### src/rtl/word_unpacker_pkg.sv
// Shared message-parsing constants and types for the FIFO word unpacker.
package word_unpacker_pkg;

  localparam int unsigned UNP_WORD_W         = 64;
  localparam int unsigned UNP_LOG_W          = 3;
  localparam int unsigned UNP_BYTES_PER_WORD = 1 << UNP_LOG_W;
  localparam int unsigned UNP_BYTE_W         = 8;
  localparam int unsigned UNP_COUNT_W        = 16;

  typedef enum logic {
    UNP_IDLE = 1'b0,
    UNP_EMIT = 1'b1
  } unp_state_e;

endpackage

### src/rtl/word_unpacker.sv
// Pops words from a first-word-fall-through FIFO and streams them out MSB byte first
// with a valid/ack handshake; back-to-back words are emitted without a bubble.
module word_unpacker
  import word_unpacker_pkg::*;
#(
  parameter int unsigned WordWidth = UNP_WORD_W,
  parameter int unsigned LogWidth  = UNP_LOG_W
) (
  input  logic                   block1_clk,
  input  logic                   block1_reset,
  input  logic                   unp_empty,
  input  logic [WordWidth-1:0]   unp_r_data,
  output logic                   unp_rd,
  output logic                   unp_ByteValid,
  output logic [UNP_BYTE_W-1:0]  unp_Byte,
  output logic                   unp_ByteLast,
  input  logic                   unp_ByteAck,
  output logic [UNP_COUNT_W-1:0] unp_WordCount
);

  localparam int unsigned IdxW         = (LogWidth > 0) ? LogWidth : 1;
  localparam int unsigned BytesPerWord = 1 << LogWidth;
  localparam logic [IdxW-1:0] LastIdx  = IdxW'(BytesPerWord - 1);

  unp_state_e             state_q, state_d;
  logic [IdxW-1:0]        idx_q, idx_d;
  logic [WordWidth-1:0]   shreg_q, shreg_d;
  logic                   valid_q, valid_d;
  logic                   last_q, last_d;
  logic [UNP_COUNT_W-1:0] count_q, count_d;

  // State and datapath registers.
  always_ff @(posedge block1_clk or posedge block1_reset) begin
    if (block1_reset) begin
      state_q <= UNP_IDLE;
      idx_q   <= '0;
      shreg_q <= '0;
      valid_q <= 1'b0;
      last_q  <= 1'b0;
      count_q <= '0;
    end else begin
      state_q <= state_d;
      idx_q   <= idx_d;
      shreg_q <= shreg_d;
      valid_q <= valid_d;
      last_q  <= last_d;
      count_q <= count_d;
    end
  end

  // Next-state, pop strobe and datapath updates.
  always_comb begin
    state_d = state_q;
    idx_d   = idx_q;
    shreg_d = shreg_q;
    count_d = count_q;
    unp_rd  = 1'b0;

    case (state_q)
      UNP_IDLE: begin
        if (!unp_empty) begin
          unp_rd  = 1'b1;
          shreg_d = unp_r_data;
          idx_d   = '0;
          state_d = UNP_EMIT;
        end
      end
      UNP_EMIT: begin
        if (unp_ByteAck) begin
          if (idx_q != LastIdx) begin
            shreg_d = shreg_q << UNP_BYTE_W;
            idx_d   = idx_q + IdxW'(1);
          end else if (!unp_empty) begin
            // Chain straight into the next word so valid never drops.
            unp_rd  = 1'b1;
            shreg_d = unp_r_data;
            idx_d   = '0;
          end else begin
            shreg_d = shreg_q << UNP_BYTE_W;
            idx_d   = '0;
            state_d = UNP_IDLE;
          end
        end
      end
      default: state_d = UNP_IDLE;
    endcase

    // Held word is abandoned on reset, so no pop may escape while it is high.
    if (block1_reset) begin
      unp_rd = 1'b0;
    end

    if (unp_rd) begin
      count_d = count_q + UNP_COUNT_W'(1);
    end

    valid_d = (state_d == UNP_EMIT);
    last_d  = (state_d == UNP_EMIT) && (idx_d == LastIdx);
  end

  assign unp_ByteValid = valid_q;
  assign unp_ByteLast  = last_q;
  assign unp_Byte      = shreg_q[WordWidth-1 -: UNP_BYTE_W];
  assign unp_WordCount = count_q;

endmodule

### config.mk
export PLATFORM = ihp-sg13g2
export DESIGN_NAME = word_unpacker
export DESIGN_NICKNAME = d
export VERILOG_FILES = /design/src/rtl/word_unpacker_pkg.sv /design/src/rtl/word_unpacker.sv
export SDC_FILE = /design/constraint.sdc
export NUM_CORES = 1
export LEC_CHECK = 0
export BUFFER_PORTS_ARGS = -buffer_cell sg13g2_buf_4
export CORE_ASPECT_RATIO = 0.5
export CORE_UTILIZATION = 35
export CTS_BUF_LIST = sg13g2_buf_8
export DETAILED_ROUTE_END_ITERATION = 12
export GPL_TIMING_DRIVEN = 0
export SLEW_MARGIN = 30
export SYNTH_ARGS = -nofsm -noshare
export SYNTH_HDL_FRONTEND = slang
export SYNTH_SLANG_ARGS = --single-unit
export TNS_END_PERCENT = 20
### constraint.sdc
create_clock -name block1_clk -period 2.52 [get_ports block1_clk]
set_input_delay 0 -clock block1_clk [delete_from_list [all_inputs] [get_ports block1_clk]]
set_output_delay 0 -clock block1_clk [all_outputs]
set_load 0.005 [all_outputs]
# Yosys cells after proc, flatten, opt, wreduce, memory -nomap -nowiden

Cells that the tools add are included.

Multiplexer cells: 17
Bitwise logic cells: 1
Eq/ne operators: 4
Reductions and logical operators: 2
Add/subtract/negate cells: 2

Operator list:

| operator                                                         | number |
|---|---|
| 64-bit 2-to-1 mux                                                | 4 |
| 64-bit case mux with 2 select lines                              | 1 |
| 16-bit by 1-bit adder with 16-bit output (second input constant) | 1 |
| 3-bit 2-to-1 mux                                                 | 3 |
| 1-bit 2-to-1 mux                                                 | 6 |
| 3-bit case mux with 2 select lines                               | 1 |
| 2-bit != test (second input constant)                            | 2 |
| 1-bit case mux with 2 select lines                               | 2 |
| 3-bit by 1-bit adder with 3-bit output (second input constant)   | 1 |
| 3-bit == test (second input constant)                            | 1 |
| 3-bit != test (second input constant)                            | 1 |
| 2-bit AND reduction                                              | 1 |
| 1-bit logical AND                                                | 1 |
| 1-bit inverter                                                   | 1 |

Output and inout port bits: 27
Word-level logic and storage cells: 31
Bits in registers: 85

# Logic depth before layout (Yosys ltp)

Gate-level depths: netlist of run 1.

Depth in word-level cells: 6
Gate-level depth with buffers: 8
Depth with buffers taken out: 4

# Worst setup path after synthesis of run 1

No wires, ideal clock.

Path kind: register to register
Start point: reg idx_q[0]
End point: reg count_q[13], in the netlist unp_WordCount[13]
Stages on the path, launching flop included: 6
Period minus slack after synthesis: 990 ps
Slack: 1,530 ps
Arrival time: 867 ps
Path through: dfrbpq_1 nand4_1 a21oi_2 buf_8 nand4_1 xnor2_1

Word-level cells in the longest chain between the ends: 5

Ends and longest elaborated chain:

| what                               | RTL line            | source |
|---|---|---|
| start, declared                    | word_unpacker.sv:26 | `logic [IdxW-1:0] idx_q, idx_d;` |
| start signal, assigned             | word_unpacker.sv:43 | `idx_q <= idx_d;` |
| 3-bit != test                      | word_unpacker.sv:70 | `if (idx_q != LastIdx) begin` |
| 1-bit 2-to-1 mux                   | word_unpacker.sv:70 |  |
| 1-bit 2-to-1 mux                   | word_unpacker.sv:69 | `if (unp_ByteAck) begin` |
| 1-bit case mux with 2 select lines | word_unpacker.sv:59 | `case (state_q)` |
| 1-bit 2-to-1 mux                   | word_unpacker.sv:89 | `if (block1_reset) begin` |
| end signal, assigned               | word_unpacker.sv:47 | `count_q <= count_d;` |
| end, declared                      | word_unpacker.sv:30 | `logic [UNP_COUNT_W-1:0] count_q, count_d;` |

No other way between the ends.
A chain may end at the register's enable or synchronous reset.

==> results of run 1 <==
-- repair_timing --
action | 4_1_cts | 5_1_grt
hold endpoints to repair | 69 | 0
setup buffers | 0 | 0
hold buffers | 66 | 0
-- worst min-delay path: stages --
cell	delay, ps
buf_4	70
a21oi_2	70
nand4_1	60
xnor2_1	50
-- logic make-up (layout without fill, tap and decap cells) --
logic type      Yosys count  count (layout)
buf+inv                 104             335
compound gates          128             128
xor+xnor                 17              17
simple gates            110             110
flops                    85              85
-- metrics by stage --
step                      hold WS [ps]  total power [mW]  util, %
after global routing              55.9              4.39     52.8
final                             59.0              4.20     52.8
after floorplan                   35.4              2.93        -
after CTS                         42.8              4.21     52.8
after global placement             165              3.22     43.6
after detailed placement           169              3.27     45.1
-- cells in the mapped netlist (all sizes together) --
cell    number
dfrbpq      85
inv         67
nand2       65
a21oi       60
a22oi       56
buf         37
nand3       16
xnor2       15
o21ai       11
nand4        7
nand2b       5
and2         4
nor2b        4
and3         3
nand3b       2
nor2         2
xor2         2
a21o         1
and4         1
nor3         1
-- path summary, 6_finish.rpt --
check | start | endpoint | cells past startpoint
hold reg to reg | unp_WordCount[15] | unp_WordCount[15] | 1
setup / recovery | unp_ByteValid | shreg_q[45] | 10
min in group asynchronous | block1_reset | shreg_q[60] | 3
hold / removal | block1_reset | unp_WordCount[14] | 4
max in group asynchronous | block1_reset | shreg_q[19] | 5
setup reg to reg | unp_ByteValid | shreg_q[45] | 10
-- cell type report --
| cell class | instances | area, um2 |
|---|---|---|
| clock buffers | 17 | 401 |
| repair buffers | 203 | 2750 |
| flip-flops and latches | 85 | 4160 |
| multi-input cells | 255 | 2440 |
| clock inverters | 11 | 59.9 |
| plain buffers | 37 | 490 |
| inverters | 67 | 365 |
| fillers | 1107 | 9560 |
-- flip-flops by register name, indices dropped and copies added (netlist names) --
name	flops
idx_q	3
unp_ByteLast	1
unp_ByteValid	1
unp_WordCount	16
shreg_q	64
-- report_power, final --
part | total [mW] | switching (mW) | internal [mW]
logic | 0.843 | 0.397 | 0.446
clock network | 0.864 | 0.359 | 0.504
registers | 2.49 | 0.154 | 2.34
-- placed cells by master, fill, tap and decap left out, drive strengths merged --
cell type	netlist	routed
a21o	1	1
a21oi	60	60
a22oi	56	56
and2	4	4
and3	3	3
and4	1	1
buf	37	191
dfrbpq	85	85
dlygate4sd3	0	66
inv	67	78
nand2	65	65
nand2b	5	5
nand3	16	16
nand3b	2	2
nand4	7	7
nor2	2	2
nor2b	4	4
nor3	1	1
o21ai	11	11
xnor2	15	15
xor2	2	2
-- layer usage --
metal   vias up  share of wire, %
Metal1     2001                 -
Metal2     1760                57
Metal3       92                40
Metal4        0               3.0
Metal5        -                 0
==> reports/metrics.yaml, run 1 <==
power_and_ir_drop:
  power.density_nw_per_um2: 393
  power.leakage_nw: 690
  ir_worst_vdd_v: 0.0107
routing:
  drt_wl_total_um: 17300
  route.metal3.wl_um: 6890
  num_vias: 3853
  metal4_length_um: 519
  drt-wirelength-per-cell_um: 25.6
  drtIter0Drc: 239
  vias_per_cell: 5.71
  drt.antenna.violating_nets: 0
  dr.pass1.iters: 4
  wl_metal2_um: 9890
  drc: 0
sta:
  fmax_mhz: 564
  tightest_slew_ps: 324
  fin_skew_ps: 4.80
  fin_crit_ps: 1770
  rsz0062_at_grt: "false"
  post-route-period-util_pct: 70.4
  hold_violations: 0
  timing_max_transition_violations_final: 0
  finalSetupViolCount: 0
  fin_ws_ps: 746
  setup_tns_ps: 0
  slew_headroom_pct: 87.1
  fanout_violations: 1
synth:
  synth_area_per_cell_um2: 16.8
  synth_compound_area_share_pct: 17.0
  synth_area_leader_cell: "dfrbpq_1"
  synth_mux_area_share_pct: 0
  synth_cell_type_count: 26
  yosysWarnings: 1
  synth-seq-cells: 85
  synth_seq_area_share_pct: 55.8
  synthCells: 444
  yosys.area.top_type_share_pct: 55.8
  synthTopCellsByArea: "dfrbpq_1 56%, a22oi_1 8.1%, a21oi_1 7.2%, nand2_1 6.3%, inv_1 4.9%"
  synth-simple-area-share_pct: 12.4
  syn_area_um2: 7460
  synth_comb_area_leader: "compound AO/OA/AOI/OAI gates"
  syn_nets: 512
  synth_xor_area_share_pct: 3.31
global_route:
  gr-usage-metal3_pct: 10.2
  use_metal4_pct: 0.0919
  grt_busiest_layer: "Metal2"
  grt_antenna_before_repair: 0
  grtUsageTotal_pct: 7.04
  grt_pass1_wl_um: 27100
  grt_pass1_vias: 4001
  grtUsagemetal2_pct: 18.8
  grt_max_degree: 17
  overflow: 0
setup_path:
  critPathArrivalTime_ps: 1880
  cpPeakStageDelay_ps: 270
  crit_path_cell_trace: "buf_8, buf_1, nor2b_1, nand2b_1, buf_8, buf_16, buf_1, buf_4, buf_1, a22oi_1"
  cp-end-kind: "flip-flop"
  critPathMaxFanout: 8
  worstSetupPathType: "flip-flop to flip-flop"
  critPathBufInv: 7
  reg2reg_slack_ps: 750
  crit_slowest_cell: "buf_1"
  startpoint_type: "flip-flop"
  worstPathRequired_ps: 2620
  path_common_cell: "buf_1"
  cp_top_family: "buffers and inverters"
placed_design:
  dp_cells: 581
  post_dp_cell_area_um2: 9140
  portBuffers: 94
  gp_congestion: 0.472
  hpwl_um: 13000
  dp_worst_setup_slack_ps: 752
status:
  status: "finished, violations left"
  violations: "fanout limit"
finish:
  final_area_um2: 10700
  fin_cells: 675
  diodes: 0
  area_growth_pct: 43.1
  fin_nets: 734
  drive_gt1_share_pct: 20.9
clocking:
  clock_sinks: 85
  cts_tree: "built"
  clkLatencyLatePin_ps: 230
  cts-root-buf: "buf_8"
  cts_resized: 0
  htree_levels: 4
  path_clk_slew_ps: 30
  numCtsBuffers: 17
  cts_buffer_depth: 2
floorplanning:
  start_util_pct: 36.9
  n_tap_cell: 0
  dieWidth_um: 241
  dieArea_um2: 33400
  io_pins: 95
  core_um2: 20200
  die_y_um: 138
  rows: 26
hold_path:
  hold_class: "input pin to flip-flop"
run:
  cap_violations: 0
No activity file was read; power rests on OpenSTA's default activity.
==> run 2, diff against run 1 <==
--- a/config.mk
+++ b/config.mk
@@ -5,6 +5,7 @@
 export SDC_FILE = /design/constraint.sdc
 export NUM_CORES = 1
 export LEC_CHECK = 0
+export ABC_AREA = 1
 export BUFFER_PORTS_ARGS = -buffer_cell sg13g2_buf_4
 export CORE_ASPECT_RATIO = 0.5
 export CORE_UTILIZATION = 35
==> constraint.sdc (replaced) <==
create_clock -name block1_clk -period 1.7 [get_ports block1_clk]
set_input_delay 0 -clock block1_clk [delete_from_list [all_inputs] [get_ports block1_clk]]
set_output_delay 0 -clock block1_clk [all_outputs]
set_load 0.005 [all_outputs]
==> reports/metrics.yaml, run 2 <==
finish:
  largest_reg_flops: 64
  fin_cells: 689
  area_growth_pct: 43.3
  fin_nets: 748
  top_register: "shreg_q"
  final_util_pct: 52.2
  diodes: 0
  final_area_um2: 10500
  seq_area_um2: 4160
  final_common_cell: "buf_4"
  final_cell_mix: "94 x buf_4, 86 x nor2_1, 86 x buf_1"
  fillers: 1120
  multi_input_comb_area_um2: 2680
  drive_gt1_share_pct: 17.1
synth:
  synth_area_leader_cell: "dfrbpq_1"
  syn_area_um2: 7310
  synthCells: 459
  ys.flop_type: "dfrbpq_1"
  synthTopCellsByArea: "dfrbpq_1 57%, nor2_1 8.5%, a21oi_1 6.8%, a22oi_1 5.9%, nand2_1 5.0%"
  yosysMostFrequentCell: "nor2_1"
  yosys.area.top_type_share_pct: 57.0
  synth-seq-cells: 85
  yosysWarnings: 1
  syn_nets: 527
  synth_commonest_cells: "86 x nor2_1, 85 x dfrbpq_1, 55 x a21oi_1"
  synth_area_per_cell_um2: 15.9
  synth_seq_area_share_pct: 57.0
  synth_cell_type_count: 20
hold_path:
  hold_class: "input pin to flip-flop"
  worstHoldStart: "unp_r_data[11]"
  min_path_cells: 3
setup_path:
  r2r-end: "shreg_q[43]"
  cp-startpoint: "idx_q[1]"
  worstSetupPathType: "flip-flop to flip-flop"
  critical_path.endpoint: "shreg_q[43]"
  startpoint_type: "flip-flop"
  critPathMaxFanout: 8
  reg2reg_slack_ps: 180
  reg2reg_from: "idx_q[1]"
  cp.depth: 10
  crit_path_cell_trace: "nand3_1, nand2b_1, nand2_1, buf_1, buf_2, inv_1, buf_1, buf_1, a22oi_1, a21oi_1"
  path_common_cell: "buf_1"
  cpPeakStageDelay_ps: 220
  crit_slowest_cell: "dfrbpq_1"
  critPathBufInv: 5
  worstPathRequired_ps: 1810
  reg2reg_depth: 10
  critPathArrivalTime_ps: 1630
  cp-end-kind: "flip-flop"
  cp_top_family: "buffers and inverters"
sta:
  tightest_slew_ps: 253
  hold_violations: 1
  slew_headroom_pct: 89.9
  fin_crit_ps: 1520
  fmax_mhz: 657
  finalSetupViolCount: 0
  fanout_violations: 1
  timing_max_transition_violations_final: 0
  fin_skew_ps: 4.34
  post-route-period-util_pct: 89.5
  rsz0062_at_grt: "false"
  hold_ws_ps: -10.8
routing:
  dr.pass1.iters: 4
  drt_wl_total_um: 17400
  route.metal3.wl_um: 7360
  drt.antenna.violating_nets: 0
  wl_metal2_um: 9170
  drc: 0
  metal4_length_um: 834
  num_vias: 3915
  drt-wirelength-per-cell_um: 25.3
  vias_per_cell: 5.68
  drtIter0Drc: 255
global_route:
  overflow: 0
  grt_pass1_wl_um: 27100
  grt_antenna_before_repair: 0
  grt_max_degree: 17
  grt_pass1_vias: 4183
  grtUsageTotal_pct: 7.17
clocking:
  path_clk_slew_ps: 30
  cts-root-buf: "buf_8"
  cts_setup_buffers: 0
  cts_buffer_depth: 2
  clkLatencyLatePin_ps: 230
  cts_tree: "built"
  numCtsBuffers: 17
  htree_levels: 4
  clock_sinks: 85
power_and_ir_drop:
  ir_worst_vdd_v: 0.0164
  power.leakage_nw: 680
  power.density_nw_per_um2: 638
floorplanning:
  io_pins: 95
  core_um2: 20000
  die_y_um: 137
  dieWidth_um: 239
  rows: 26
  n_tap_cell: 0
  dieArea_um2: 32800
  start_util_pct: 36.5
placed_design:
  hpwl_um: 13200
  portBuffers: 94
  gp_congestion: 0.486
  dp_cells: 600
  post_dp_cell_area_um2: 9010
status:
  violations: "hold timing, fanout limit"
  status: "finished, violations left"
run:
  cap_violations: 0
run 2: cell count changes after synthesis, sizes merged, moves of 4 or more:
cell    delta
nor2      +85
inv       -35
a22oi     -16
nand2     -15
o21ai     +11
xnor2      -8
nand4      -7
nor2b      +7
a21oi      -5
a221oi     +5
and2       -4
nand2b     -4
nor3       +4
run 2: cells by family after synthesis:
| kind of cell | Yosys count | share of synthesized area, % |
|---|---|---|
| xor+xnor | 10 | 1.99 |
| buf+inv | 72 | 6.38 |
| flops | 85 | 57.0 |
| compound gates | 122 | 16.5 |
| simple gates | 170 | 18.2 |
run 2: what timing repair did:
item                       4_1_cts  5_1_grt
setup endpoints to repair        0       34
hold buffers                    61        0
hold endpoints to repair        61        0
gates resized for setup          0        1
run 2: where the power goes:
group	internal (mW)	total (mW)	switching, mW
Sequential	3.64	3.89	0.254
Combinational	0.724	1.50	0.779
Clock	0.747	1.29	0.539
run 2: layout make-up:
type,instances,share of cell area [%]
Inverter,32,1.68
Sequential cell,85,39.8
Clock inverter,11,0.572
Timing Repair Buffer,202,25.8
Buffer,40,2.77
Clock buffer,17,3.83
Multi-Input combinational cell,302,25.6
run 2: worst min path at each step:
| stage | slack, ps | end |
|---|---|---|
| 5_1_grt | 8 | shreg_q[11] |
| 3_3_place_gp | 170 | shreg_q[1] |
| 3_5_place_dp | 170 | shreg_q[2] |
| 6_report | -10 | shreg_q[11] |
| 4_1_cts | 0.9 | unp_ByteValid |
| 2_1_floorplan | 100 | shreg_q[0] |
run 2: per-layer routing:
layer | share of wire [%] | vias to the layer above | global-route usage, %
Metal1 | - | 2053 | -
Metal3 | 42 | 127 | 11.1
Metal4 | 4.8 | 8 | 0.107
Metal2 | 53 | 1727 | 18.3
Metal5 | 0.15 | - | 0
run 2: through the flow:
stage / power (mW) / worst slack (ps) / hold slack (ps) / TNS (ps)
global route: 7.02 / 22.8 / 7.74 / 0
finish: 6.68 / 178 / -10.8 / 0
detailed placement: 5.32 / 51.0 / 171 / 0
CTS: 6.72 / 47.9 / 0.906 / 0
floorplan: 4.66 / 20.8 / 103 / 0
global placement: 5.22 / -619 / 170 / -50030
run 2: worst min-delay path, cell delays in order:
cell and delay, ps:
buf_4 60, a21oi_1 90, nor2_1 40
